===== src/rtl/markov_merge_scheduler_pkg.sv =====
// Shared state encoding and default sizing for the Markov merge scheduler.
package markov_merge_scheduler_pkg;

    localparam int DEF_NUM_REQ        = 4;
    localparam int DEF_TIMEOUT_CYCLES = 4096;

    typedef enum logic [2:0] {
        S_IDLE  = 3'd0,
        S_ISSUE = 3'd1,
        S_WAIT  = 3'd2,
        S_RESP  = 3'd3,
        S_ABORT = 3'd4
    } state_t;

    // Next round-robin index after idx, wrapping at n.
    function automatic int wrap_inc(input int idx, input int n);
        return (idx + 1 == n) ? 0 : idx + 1;
    endfunction

endpackage


===== src/rtl/markov_merge_scheduler_rr_pick.sv =====
// Rotating-priority picker: first set req bit at or above pointer, wrapping modulo NUM_REQ.
module markov_merge_scheduler_rr_pick #(
    parameter int NUM_REQ = 4,
    parameter int SEL_W   = $clog2(NUM_REQ)
) (
    input  logic [NUM_REQ-1:0] req,
    input  logic [SEL_W-1:0]   pointer,
    output logic [SEL_W-1:0]   winner,
    output logic               valid
);

    int               j;
    logic [SEL_W-1:0] idx;

    // Scan from the farthest offset down so the nearest set bit lands last.
    always_comb begin
        winner = '0;
        valid  = 1'b0;
        j      = 0;
        idx    = '0;
        for (int i = NUM_REQ - 1; i >= 0; i--) begin
            j   = (int'(pointer) + i) % NUM_REQ;
            idx = SEL_W'(j);
            if (req[idx]) begin
                winner = idx;
                valid  = 1'b1;
            end
        end
    end

endmodule


===== src/rtl/markov_merge_scheduler.sv =====
// Round-robin sequencer for the shared Markov merge engine: grant, start, watchdog wait, ack/err.
module markov_merge_scheduler
    import markov_merge_scheduler_pkg::*;
#(
    parameter int NUM_REQ        = DEF_NUM_REQ,
    parameter int TIMEOUT_CYCLES = DEF_TIMEOUT_CYCLES,
    parameter int SEL_W          = $clog2(NUM_REQ),
    parameter int CNT_W          = $clog2(TIMEOUT_CYCLES)
) (
    input  logic               clk,
    input  logic               reset,
    input  logic [NUM_REQ-1:0] req,
    output logic [NUM_REQ-1:0] gnt,
    output logic [NUM_REQ-1:0] ack,
    output logic [NUM_REQ-1:0] err,
    output logic [SEL_W-1:0]   sel,
    output logic               merge_start,
    input  logic               merge_done,
    output logic               merge_abort,
    output logic               busy
);

    localparam logic [CNT_W-1:0]   CNT_LAST = CNT_W'(TIMEOUT_CYCLES - 1);
    localparam logic [NUM_REQ-1:0] ONE      = NUM_REQ'(1);

    state_t           state;
    logic [SEL_W-1:0] pointer;
    logic [CNT_W-1:0] cnt;
    logic [SEL_W-1:0] pick_idx;
    logic             pick_valid;

    markov_merge_scheduler_rr_pick #(
        .NUM_REQ (NUM_REQ),
        .SEL_W   (SEL_W)
    ) u_rr_pick (
        .req     (req),
        .pointer (pointer),
        .winner  (pick_idx),
        .valid   (pick_valid)
    );

    always_ff @(posedge clk or negedge reset) begin
        if (!reset) begin
            state       <= S_IDLE;
            pointer     <= '0;
            cnt         <= '0;
            gnt         <= '0;
            ack         <= '0;
            err         <= '0;
            sel         <= '0;
            merge_start <= 1'b0;
            merge_abort <= 1'b0;
            busy        <= 1'b0;
        end else begin
            merge_start <= 1'b0;
            merge_abort <= 1'b0;
            ack         <= '0;
            err         <= '0;
            case (state)
                S_IDLE: begin
                    if (pick_valid) begin
                        sel         <= pick_idx;
                        gnt         <= ONE << pick_idx;
                        merge_start <= 1'b1;
                        busy        <= 1'b1;
                        state       <= S_ISSUE;
                    end
                end
                S_ISSUE: begin
                    cnt   <= '0;
                    state <= S_WAIT;
                end
                S_WAIT: begin
                    // cnt==0 marks the first WAIT cycle, where a stale done is masked.
                    if (merge_done && cnt != '0) begin
                        ack   <= gnt;
                        gnt   <= '0;
                        state <= S_RESP;
                    end else if (cnt == CNT_LAST) begin
                        err         <= gnt;
                        merge_abort <= 1'b1;
                        gnt         <= '0;
                        state       <= S_ABORT;
                    end else begin
                        cnt <= cnt + 1'b1;
                    end
                end
                S_RESP, S_ABORT: begin
                    pointer <= SEL_W'(wrap_inc(int'(sel), NUM_REQ));
                    busy    <= 1'b0;
                    state   <= S_IDLE;
                end
                default: begin
                    gnt   <= '0;
                    busy  <= 1'b0;
                    state <= S_IDLE;
                end
            endcase
        end
    end

endmodule


===== config.mk =====
export PLATFORM = ihp-sg13g2
export DESIGN_NAME = markov_merge_scheduler
export DESIGN_NICKNAME = d
export VERILOG_FILES = /design/src/rtl/markov_merge_scheduler_pkg.sv /design/src/rtl/markov_merge_scheduler_rr_pick.sv /design/src/rtl/markov_merge_scheduler.sv
export SDC_FILE = /design/constraint.sdc
export NUM_CORES = 1
export LEC_CHECK = 0
export BUFFER_PORTS_ARGS = -buffer_cell sg13g2_buf_2
export CORE_ASPECT_RATIO = 1.5
export CORE_MARGIN = 18
export CORE_UTILIZATION = 29
export CTS_BUF_LIST = sg13g2_buf_4
export CTS_CLUSTER_DIAMETER = 120
export CTS_CLUSTER_SIZE = 4
export DETAILED_ROUTE_END_ITERATION = 6
export GPL_TIMING_DRIVEN = 0
export PLACE_DENSITY = 0.42
export SLEW_MARGIN = 20
export SYNTH_ARGS = -nofsm -noshare
export SYNTH_HDL_FRONTEND = slang
export SYNTH_SLANG_ARGS = --single-unit

===== constraint.sdc =====
create_clock -name clk -period 2.9 [get_ports clk]
set_input_delay 0.435 -clock clk [delete_from_list [all_inputs] [get_ports clk]]
set_output_delay 0.435 -clock clk [all_outputs]
set_load 0.05 [all_outputs]

===== ihp-sg13g2_excerpts/config.mk =====
# Some lines of ihp-sg13g2/config.mk
# The design's config.mk overrides what is set with ?=.
export DONT_USE_CELLS += \
sg13g2_lgcp_1 \
sg13g2_sighold \
sg13g2_slgcp_1 \
sg13g2_dfrbp_2
export CORE_MARGIN ?= 17.5
export PLACE_DENSITY ?= 0.65
export MIN_ROUTING_LAYER    ?= Metal2
export MAX_ROUTING_LAYER    ?= Metal5

===== ihp-sg13g2_excerpts/tech.lef =====
# Some lines of ihp-sg13g2/lef/sg13g2_tech.lef
LAYER Metal1
  TYPE ROUTING ;
  DIRECTION HORIZONTAL ;
  PITCH 0.42 ;
  WIDTH 0.16 ;
END Metal1
LAYER Metal2
  TYPE ROUTING ;
  DIRECTION VERTICAL ;
  PITCH 0.48 ;
  WIDTH 0.20 ;
END Metal2
LAYER Metal3
  TYPE ROUTING ;
  DIRECTION HORIZONTAL ;
  PITCH 0.42 ;
  WIDTH 0.20 ;
END Metal3
LAYER Metal4
  TYPE ROUTING ;
  DIRECTION VERTICAL ;
  PITCH 0.48 ;
  WIDTH 0.20 ;
END Metal4
LAYER Metal5
  TYPE ROUTING ;
  DIRECTION HORIZONTAL ;
  PITCH 0.42 ;
  WIDTH 0.20 ;
END Metal5
# Some lines of ihp-sg13g2/lef/sg13g2_stdcell.lef
SITE CoreSite
  CLASS CORE ;
  SIZE 0.48 BY 3.78 ;
END CoreSite

===== ihp-sg13g2_excerpts/setRC.tcl =====
# Some lines of ihp-sg13g2/setRC.tcl
# kohm/um and pF/um, for estimates until the routed wires are extracted.
set_layer_rc -layer Metal2 -resistance 2.53519E-03 -capacitance 1.69121E-04
set_layer_rc -layer Metal3 -resistance 1.54329E-03 -capacitance 1.82832E-04
set_layer_rc -layer Metal4 -resistance 6.31424E-04 -capacitance 1.66454E-04
set_layer_rc -layer Metal5 -resistance 6.84051E-04 -capacitance 8.57431E-05
set_wire_rc -signal -resistance 2.07259E-03 -capacitance 1.73072E-04
set_wire_rc -clock -resistance 2.48603E-03 -capacitance 1.44812E-04

===== ihp-sg13g2_excerpts/cells.lib =====
/* An excerpt, not the whole library; the values are those that the flow read. Cells: for some kinds
   of gate, the type with the most total area after synthesis of run 1. Some cells of the worst
   setup path after synthesis of run 1 are included. Some of that path's arcs have their delay
   table, with only the index points near the path's slews and loads. Where several tables fit an
   arc's edges, the slowest sets its delay; tables that set no delay on this path are left out.
   Further tables are examples, with their first few index points only. Other cells, attributes and
   tables are omitted. */
/* ihp-sg13g2/lib/sg13g2_stdcell_typ_1p20V_25C.lib */
library (sg13g2_stdcell_typ_1p20V_25C) {
  delay_model : table_lookup;
  capacitive_load_unit (1,pf);
  leakage_power_unit : "1pW";
  time_unit : "1ns";
  voltage_unit : "1V";
  nom_temperature : 25;
  nom_voltage : 1.2;
  operating_conditions (sg13g2_stdcell_typ_1p20V_25C) {
    process : 1;
    temperature : 25;
    voltage : 1.2;
  }
  power_lut_template (POWER_7x7ds1) {
    variable_1 : input_transition_time;
    variable_2 : total_output_net_capacitance;
  }
  lu_table_template (TIMING_DELAY_7x7ds1) {
    variable_1 : input_net_transition;
    variable_2 : total_output_net_capacitance;
  }
  power_lut_template (passive_POWER_7x1ds1) {
    variable_1 : input_transition_time;
  }
  cell (sg13g2_a221oi_1) {
    area : 14.5152;
    pin (Y) {
      direction : "output";
      function : "!((A1*A2)+(B1*B2)+C1)";
      max_capacitance : 0.3;
      timing () {
        related_pin : "B2";
        timing_sense : negative_unate;
        timing_type : combinational;
        when : "(A1 * !A2 * B1 * !C1)";
        cell_fall (TIMING_DELAY_7x7ds1) {
          index_1 ("0.0966, 0.174, 0.3294, 0.6408");
          index_2 ("0.001, 0.0234");
          values ( \
            "0.0800068, 0.18212", \
            "0.100425, 0.214726", \
            "0.129374, 0.268733", \
            "0.1694, 0.353987" \
          );
        }
      }
    }
    pin (A1) {
      direction : "input";
      capacitance : 0.00296655;
      rise_capacitance : 0.00294125;
      fall_capacitance : 0.00299185;
    }
    pin (A2) {
      direction : "input";
      capacitance : 0.00300247;
      rise_capacitance : 0.00305076;
      fall_capacitance : 0.00295419;
    }
    pin (B1) {
      direction : "input";
      capacitance : 0.00292453;
      rise_capacitance : 0.00291621;
      fall_capacitance : 0.00293285;
    }
    pin (B2) {
      direction : "input";
      capacitance : 0.00302059;
      rise_capacitance : 0.00308525;
      fall_capacitance : 0.00295594;
    }
    pin (C1) {
      direction : "input";
      capacitance : 0.0028559;
      rise_capacitance : 0.00293337;
      fall_capacitance : 0.00277843;
    }
  }
  cell (sg13g2_buf_4) {
    area : 14.5152;
    pin (X) {
      direction : "output";
      function : "A";
      max_capacitance : 1.2;
      timing () {
        related_pin : "A";
        timing_sense : positive_unate;
        timing_type : combinational;
        cell_fall (TIMING_DELAY_7x7ds1) {
          index_1 ("0.0966, 0.174, 0.3294");
          index_2 ("0.001, 0.0936");
          values ( \
            "0.0998451, 0.165055", \
            "0.124525, 0.191821", \
            "0.159644, 0.231784" \
          );
        }
      }
    }
    pin (A) {
      direction : "input";
      capacitance : 0.00370215;
      rise_capacitance : 0.0038592;
      fall_capacitance : 0.00354511;
    }
  }
  cell (sg13g2_dfrbpq_1) {
    area : 48.9888;
    cell_leakage_power : 510.516;
    pin (Q) {
      direction : "output";
      function : "IQ";
      max_capacitance : 0.3;
      timing () {
        related_pin : "CLK";
        timing_sense : non_unate;
        timing_type : rising_edge;
        cell_rise (TIMING_DELAY_7x7ds1) {
          index_1 ("0.0186, 0.0966, 0.174");
          index_2 ("0.0234, 0.039, 0.0648");
          values ( \
            "0.221556, 0.264872, 0.336742", \
            "0.259702, 0.303134, 0.374646", \
            "0.28525, 0.328671, 0.400172" \
          );
        }
      }
    }
    pin (CLK) {
      direction : "input";
      capacitance : 0.00276968;
      rise_capacitance : 0.00296935;
      fall_capacitance : 0.00253673;
      internal_power () {
        rise_power (passive_POWER_7x1ds1) {
          index_1 ("0.0186, 0.0966");
          values ( \
            "0.0110468, 0.0106605" \
          );
        }
      }
    }
    pin (D) {
      direction : "input";
      capacitance : 0.00141962;
      rise_capacitance : 0.00140953;
      fall_capacitance : 0.00142972;
    }
    pin (RESET_B) {
      direction : "input";
      capacitance : 0.00508666;
      rise_capacitance : 0.00509659;
      fall_capacitance : 0.00507838;
    }
    ff (IQ,IQN) {
      clear : "RESET_B'";
      clocked_on : "CLK";
      next_state : "D";
    }
  }
  cell (sg13g2_inv_1) {
    area : 5.4432;
    cell_leakage_power : 63.0032;
    pin (Y) {
      direction : "output";
      function : "!(A)";
      max_capacitance : 0.3;
    }
    pin (A) {
      direction : "input";
      capacitance : 0.00286745;
      rise_capacitance : 0.0029192;
      fall_capacitance : 0.00281571;
    }
  }
  cell (sg13g2_mux2_1) {
    area : 18.144;
    cell_leakage_power : 246.339;
    pin (X) {
      direction : "output";
      function : "(!S*A0)+(S*A1)";
      max_capacitance : 0.3;
    }
    pin (A0) {
      direction : "input";
      capacitance : 0.00278055;
      rise_capacitance : 0.00282301;
      fall_capacitance : 0.00273808;
    }
    pin (A1) {
      direction : "input";
      capacitance : 0.00288461;
      rise_capacitance : 0.0029269;
      fall_capacitance : 0.00284232;
    }
    pin (S) {
      direction : "input";
      capacitance : 0.00505031;
      rise_capacitance : 0.00509659;
      fall_capacitance : 0.00500403;
    }
  }
  cell (sg13g2_nor2_1) {
    area : 7.2576;
    cell_leakage_power : 82.9235;
    pin (Y) {
      direction : "output";
      function : "!(A+B)";
      max_capacitance : 0.3;
    }
    pin (A) {
      direction : "input";
      capacitance : 0.00304068;
      rise_capacitance : 0.00301218;
      fall_capacitance : 0.00306918;
    }
    pin (B) {
      direction : "input";
      capacitance : 0.00291906;
      rise_capacitance : 0.00299277;
      fall_capacitance : 0.00284534;
    }
  }
  cell (sg13g2_nor4_2) {
    area : 21.7728;
    pin (Y) {
      direction : "output";
      function : "!(A+B+C+D)";
      max_capacitance : 0.6;
      timing () {
        related_pin : "B";
        timing_sense : negative_unate;
        timing_type : combinational;
        cell_rise (TIMING_DELAY_7x7ds1) {
          index_1 ("0.0966, 0.174");
          index_2 ("0.001, 0.0468");
          values ( \
            "0.131772, 0.407908", \
            "0.148284, 0.429142" \
          );
        }
      }
    }
    pin (A) {
      direction : "input";
      capacitance : 0.00575888;
      rise_capacitance : 0.00569235;
      fall_capacitance : 0.0058254;
    }
    pin (B) {
      direction : "input";
      capacitance : 0.00571716;
      rise_capacitance : 0.00569981;
      fall_capacitance : 0.0057345;
    }
    pin (C) {
      direction : "input";
      capacitance : 0.00567206;
      rise_capacitance : 0.00570015;
      fall_capacitance : 0.00564397;
    }
    pin (D) {
      direction : "input";
      capacitance : 0.00553397;
      rise_capacitance : 0.00571868;
      fall_capacitance : 0.00534926;
    }
  }
  cell (sg13g2_o21ai_1) {
    area : 9.072;
    cell_leakage_power : 126.64;
    pin (Y) {
      direction : "output";
      function : "!((A1+A2)*B1)";
      max_capacitance : 0.3;
      timing () {
        related_pin : "A2";
        timing_sense : negative_unate;
        timing_type : combinational;
        cell_rise (TIMING_DELAY_7x7ds1) {
          index_1 ("0.0186, 0.0966");
          index_2 ("0.001, 0.0234, 0.039");
          values ( \
            "0.0584838, 0.216364, 0.323736", \
            "0.0878974, 0.251992, 0.359716" \
          );
        }
      }
      internal_power () {
        related_pin : "B1";
        rise_power (POWER_7x7ds1) {
          index_1 ("0.0186, 0.0966, 0.174");
          index_2 ("0.001, 0.0234");
          values ( \
            "0.00172614, 0.00224959", \
            "0.00156982, 0.00200902", \
            "0.00172095, 0.00186158" \
          );
        }
      }
    }
    pin (A1) {
      direction : "input";
      capacitance : 0.00337155;
      rise_capacitance : 0.00346418;
      fall_capacitance : 0.00327892;
    }
    pin (A2) {
      direction : "input";
      capacitance : 0.0033406;
      rise_capacitance : 0.00352754;
      fall_capacitance : 0.00315366;
    }
    pin (B1) {
      direction : "input";
      capacitance : 0.00320963;
      rise_capacitance : 0.00329962;
      fall_capacitance : 0.00311964;
    }
  }
  cell (sg13g2_or2_2) {
    area : 10.8864;
    pin (X) {
      direction : "output";
      function : "(A+B)";
      max_capacitance : 0.6;
      timing () {
        related_pin : "B";
        timing_sense : positive_unate;
        timing_type : combinational;
        cell_fall (TIMING_DELAY_7x7ds1) {
          index_1 ("0.0186, 0.0966");
          index_2 ("0.001, 0.0468, 0.078");
          values ( \
            "0.114227, 0.192783, 0.230313", \
            "0.148559, 0.22736, 0.2652" \
          );
        }
      }
    }
    pin (A) {
      direction : "input";
      capacitance : 0.00245609;
      rise_capacitance : 0.00244437;
      fall_capacitance : 0.00246782;
    }
    pin (B) {
      direction : "input";
      capacitance : 0.00228363;
      rise_capacitance : 0.00233603;
      fall_capacitance : 0.00223122;
    }
  }
}

Cells and area after synthesis of run 1, for the excerpt's cell types:

Cells by type
* dfrbpq_1: number 34, area of all instances 1665.6 um^2
* o21ai_1: number 21, area of all instances 190.5 um^2
* mux2_1: number 6, area of all instances 108.9 um^2
* nor2_1: number 15, area of all instances 108.9 um^2
* inv_1: number 17, area of all instances 92.5 um^2
* nor4_2: number 4, area of all instances 87.1 um^2
* a221oi_1: number 4, area of all instances 58.1 um^2
* or2_2: number 2, area of all instances 21.8 um^2
* buf_4: number 1, area of all instances 14.5 um^2
* types not in the excerpt (21): number 79, area of all instances 767.2 um^2
* all cells: number 183, area of all instances 3115.1 um^2

Slew, load and delay along the worst setup path after synthesis of run 1:

Ideal clock, no wire load.

* path kind: register to register
* launch clock arrival: 0.0000 ns

Arcs
* dfrbpq_1: timing arc CLK to Q, edge in and out rise to rise, input slew 0.0000 ns, fanout 8, load capacitance 0.0278 pF, cell delay 0.2246 ns
* nand3_1: timing arc B to Y, edge in and out rise to fall, input slew 0.1206 ns, fanout 2, load capacitance 0.0082 pF, cell delay 0.1323 ns
* nor4_2: timing arc B to Y, edge in and out fall to rise, input slew 0.1025 ns, fanout 7, load capacitance 0.0191 pF, cell delay 0.2425 ns
* a221oi_1: timing arc B2 to Y, edge in and out rise to fall, input slew 0.2236 ns, fanout 3, load capacitance 0.0122 pF, cell delay 0.1711 ns
* buf_4: timing arc A to X, edge in and out fall to fall, input slew 0.1292 ns, fanout 10, load capacitance 0.0303 pF, cell delay 0.1312 ns
* or2_2: timing arc B to X, edge in and out fall to fall, input slew 0.0413 ns, fanout 4, load capacitance 0.0124 pF, cell delay 0.1438 ns
* o21ai_1: timing arc A2 to Y, edge in and out fall to rise, input slew 0.0473 ns, fanout 1, load capacitance 0.0014 pF, cell delay 0.0722 ns

* data arrival time: 1.1177 ns
* data required time: 2.7727 ns
* setup slack: 1.6551 ns

==> metrics.cfg, run 1 <==
[grt]
grt_pass1_wl_um=10100
metal2_usage_pct=13.4
first_global_vias=1487
busiest_layer=Metal2
grt.overflow.total=0
grt_util_metal4_pct=0
grtUsagemetal3_pct=6.53
grtUsageTotal_pct=4.79
grt_max_degree=9
grt_antenna_before_repair=0

[worst_setup_path]
critical_path.startpoint_type=register
arrival_ns=1.80
critPathCaptureType=register
critical_path_class=reg2reg
worstPathCellList=nand3_1 > nor4_2 > a221oi_1 > buf_4 > buf_1 > or2_2 > o21ai_1
critPathMaxFanout=8
crit_required_ns=3.00
slowest_delay_ns=0.31
cp_slowest_cell=nor4_2

[run_status]
status=finished, final reports clean

[sta]
period_minus_slack_ns=1.70
slew_headroom_pct=85.2
rsz0062_at_grt=no
tns_ns=0
drv_fanout=0
period_share_pct=58.7
fmax_ghz=0.588
tightest_slew_ns=0.371
setup-violations-final=0
clock_skew_ns=0.00459
slew_violations=0
hold_viol=0

[placed_design]
portBuffers=23
place_congestion=0.451
dpl.hpwl_um=4870

[cts]
post_cts_resized=0
cts_buffers=9
cts_hold_buf=0
clock_tree.root_cell=buf_4
cts.clk_slew.worst_paths_ns=0.04
clock_latency_ns=0.23
cts-htree-levels=3
postCtsSetupRepairBufs=0
cts.sinks=34
cts_tree=done
clockBufferDepth=2

[finish]
final_nets=233
diodes=0
area_growth_pct=14.0
drive_gt1_share_pct=19.1
final_cell_mix=dfrbpq_1, buf_2, inv_1
final_common_cell=dfrbpq_1

[die]
fp.coreArea_mm2=0.0105
io_pins=24
n_tap_cell=0
die_x_um=121
die-area_mm2=0.0197
die_h_um=163
num_rows=33
start_util_pct=29.7

[logic_synthesis]
postSynthCellCount=183
avgSynthCellArea_um2=17.0
ys_ff_latch=34
ys_types=30
yosysWarnings=1
synth.net_count=190
seq_area_frac_synth_pct=53.5
syn_area_mm2=0.00312

[route]
ant_nets=0
drt_iter0_drc=99
route.detailed.drc=0
vias=1513
first_pass_iters=4
wl_per_cell_um=27.6
vias_per_cell=6.58
finalWirelength_um=6350

[run]
drv_cap=0

[worst_hold_path]
hold_path.class=reg2reg

[power_and_ir_drop]
total_power_w=0.00162
power.leakage_nw=444
power.density_mw_per_mm2=457
ir_drop_uv=1580

==> flip-flops by register name (all words and copies together), names as in the netlist <==
signal	flops
ack	4
busy	1
cnt	12
err	4
gnt	4
merge_abort	1
merge_start	1
pointer	2
sel	2
state	3
==> cell families (layout without fill, tap and decap cells) <==
kind of cell / after synthesis / in the layout / share of synthesized area (%)
compound gates: 42 / 42 / 14.0
simple gates: 80 / 80 / 24.6
mux: 6 / 6 / 3.49
xor+xnor: 1 / 1 / 0.466
buf+inv: 20 / 67 / 3.96
flops: 34 / 34 / 53.5
==> worst max-delay path, delay by kind of cell, from the launching register on <==
kind,cells,cell delay (ns)
and+or+nand+nor,3,0.67
AOI/OAI and AO/OA,2,0.32
buffers and inverters,2,0.29
DFF,1,0.29
==> final cells by class <==
| cell class | instances | area [µm²] |
|---|---|---|
| buffer | 3 | 30.8 |
| clock buffer | 9 | 131 |
| clock inverter | 6 | 32.7 |
| fill | 703 | 6930 |
| inverter | 17 | 92.5 |
| multi-input combinational | 129 | 1330 |
| sequential | 34 | 1670 |
| timing repair buffer | 32 | 274 |
==> path summary, 6_finish.rpt <==
| check | startpoint | to | slack [ns] | depth (start not counted) |
|---|---|---|---|---|
| worst max-delay path | cnt[0] | cnt[8] | 1.20 | 7 |
| worst min-delay path | gnt[1] | err[1] | 0.28 | 1 |
| worst max register to register | cnt[0] | cnt[8] | 1.20 | 7 |
| worst min register to register | gnt[1] | err[1] | 0.28 | 1 |
| max in group asynchronous | reset | err[1] | 1.87 | 4 |
| min in group asynchronous | reset | state[0] | 0.73 | 3 |
==> cell usage after synthesis <==
library cell	instances	area, µm²
xnor2_1	1	14.5
or2_1	2	18.1
buf_4	1	14.5
or2_2	2	21.8
nor4_1	2	21.8
nor2b_1	2	18.1
nor2_1	15	109
and4_1	1	14.5
nand4_1	2	21.8
buf_1	1	7.26
nor2_2	2	21.8
nand2_1	11	79.8
and3_2	1	12.7
a221oi_1	4	58.1
inv_1	17	92.5
buf_2	1	9.07
mux2_1	6	109
and2_1	9	81.6
a21oi_1	5	45.4
nor3_1	9	81.6
a21o_1	4	50.8
dfrbpq_1	34	1670
nand3_1	8	72.6
a22oi_1	7	75.9
and3_1	2	25.4
nand3b_1	2	25.4
o21ai_1	21	191
a21oi_2	1	14.5
nor4_2	4	87.1
nand2b_1	6	54.4
==> per-stage QoR <==
stage | instances | util (%) | cell area, µm² | setup slack [ns] | hold slack, ns
2_1_floorplan | 183 | - | 3120 | 1.66 | 0.295
3_3_place_gp | 206 | 31.7 | 3320 | 1.39 | 0.275
3_5_place_dp | 215 | 32.3 | 3390 | 1.21 | 0.276
4_1_cts | 230 | 33.9 | 3550 | 1.18 | 0.288
5_1_grt | 230 | 33.9 | 3550 | 1.03 | 0.298
6_report | 230 | 33.9 | 3550 | 1.20 | 0.284
==> metal layers <==
| metal | vias to the layer above | wire length, µm |
|---|---|---|
| Metal1 | 770 | - |
| Metal2 | 700 | 3660 |
| Metal5 | - | 0 |
| Metal3 | 43 | 2510 |
| Metal4 | 0 | 184 |
==> report_power, final <==
group,internal (W),switching (W)
clock network,0.000120,0.000118
registers,0.000784,0.0000796
logic,0.000184,0.000340
total,0.00109,0.000537
(Power assumes the default switching activity.)
==> inputs of run 2 (changes only) <==
PLACE_DENSITY = 0.44   (was 0.42)
clock period = 1.5 ns   (was 2.9 ns; I/O delays follow)
==> run 2 against run 1 <==
Cell count is 2.6% higher. Power is 95% higher. Routed wire length increased by 0.82%. Non-clock buffer count rose by 6. Hold slack improved by 0.0022 ns. Count of clock-buffer cells in the layout did not move. Global-route usage up 0.17 points. Worst setup slack got worse by 1.1 ns. Critical path depth did not move. Register-to-register slack got worse by 1.1 ns. Final area increased by 1.4%. First-iteration DRC count is 27% higher. Largest cell class unchanged.
==> metrics.cfg, run 2 (synthesis results as in run 1) <==
[cts]
cts_hold_buf=0
cts-htree-levels=3
cts.clk_slew.worst_paths_ns=0.04
clockBufferDepth=2
cts_buffers=9
clock_latency_ns=0.23
cts.sinks=34
cts_tree=done
clock_tree.root_cell=buf_4

[placed_design]
placed_cells=215
place_congestion=0.445
dpl.hpwl_um=4820
portBuffers=23

[die]
fp.coreArea_mm2=0.0105
die_h_um=163
io_pins=24
start_util_pct=29.7
die-area_mm2=0.0197
num_rows=33
n_tap_cell=0
die_x_um=121

[finish]
multi_input_area_mm2=0.00133
drive_gt1_share_pct=20.3
n_fill_cell=710
final_nets=239
largest_reg_flops=12
diodes=0
final_common_cell=dfrbpq_1
utilization_pct=34.4
final_cell_mix=dfrbpq_1, buf_2, inv_1
area_growth_pct=15.7
seqCellArea_mm2=0.00167
top_register=cnt
layoutNonFillerInstCount=236

[route]
route.detailed.drc=0
first_pass_iters=4
drt_iter0_drc=126
vias_per_cell=6.17
wl_per_cell_um=27.1
vias=1455
ant_nets=0
finalWirelength_um=6400

[sta]
clock_skew_ns=0.0101
slew_headroom_pct=87.5
setup-violations-final=0
period_share_pct=91.0
tightest_slew_ns=0.314
slew_violations=0
fmax_ghz=0.732
tns_ns=0
rsz0062_at_grt=no
hold_ws_ns=0.286
hold_viol=0
drv_fanout=0
period_minus_slack_ns=1.37

[grt]
grt_max_degree=9
grt_pass1_wl_um=10400
grtUsageTotal_pct=4.95
grt.overflow.total=0
first_global_vias=1531
grt_antenna_before_repair=0

[power_and_ir_drop]
power.density_mw_per_mm2=881
ir_drop_uv=4780
power.leakage_nw=439

[worst_setup_path]
arrival_ns=1.47
critPathCaptureType=register
critical_path.startpoint_type=register
critical_path_class=reg2reg
crit_required_ns=1.60
critPathMaxFanout=8

[run_status]
status=finished, final reports clean

[worst_hold_path]
hold_path.class=reg2reg

[run]
drv_cap=0

[run 2: cell types whose count changed in the layout (fill, tap and decap cells not counted), sizes merged]
cell  change
buf       +6
[run 2: path summary, 6_finish.rpt]
kind                       slack [ns]  cells past startpoint     endpoint   start
setup / recovery                 0.13                      7       cnt[3]  cnt[1]
hold / removal                   0.29                      1       err[1]  gnt[1]
setup reg to reg                 0.13                      7       cnt[3]  cnt[1]
hold reg to reg                  0.29                      1       err[1]  gnt[1]
max in group asynchronous        0.68                      4  merge_abort   reset
min in group asynchronous        0.55                      3   pointer[1]   reset
[run 2: worst max-delay path, cell delays in order (launching register included)]
cell	delay (ns)
dfrbpq_1	0.25
nor4_2	0.16
nand3_1	0.12
a221oi_1	0.25
buf_4	0.17
buf_2	0.13
a21o_1	0.13
o21ai_1	0.05
[run 2: stage by stage]
stage                     setup slack (ns)  total power, W  area, µm²
after floorplan                      0.255         0.00237       3120
after global placement             -0.0576         0.00268       3320
after detailed placement            -0.135         0.00270       3390
after CTS                          0.00633         0.00320       3590
after global routing               0.00190         0.00338       3600
final                                0.135         0.00317       3600
[run 2: power by group]
group,total [W],switching [W],internal (W)
combinational,0.00105,0.000668,0.000384
sequential,0.00167,0.000150,0.00152
clock,0.000457,0.000225,0.000232
total,0.00317,0.00104,0.00213
[run 2: metal layers]
layer   GRT usage, %  wire, µm  vias to the layer above
Metal5             0         0                        -
Metal4         0.142        86                        0
Metal3          6.72      2560                       16
Metal2          13.7      3760                      664
Metal1             -         -                      775
[run 2: repair_timing]
action                     in CTS  in global routing
setup buffers                   4                  2
setup endpoints to repair       9                  9
gates resized for setup         1                  2
pin swaps                       3                  2
[run 2: final cells by class]
| cell class | count | area share, % |
|---|---|---|
| Inverter | 17 | 2.57 |
| Timing Repair Buffer | 38 | 8.96 |
| Clock inverter | 6 | 0.906 |
| Buffer | 3 | 0.856 |
| Multi-Input combinational cell | 129 | 36.8 |
| Sequential cell | 34 | 46.3 |
| Clock buffer | 9 | 3.63 |
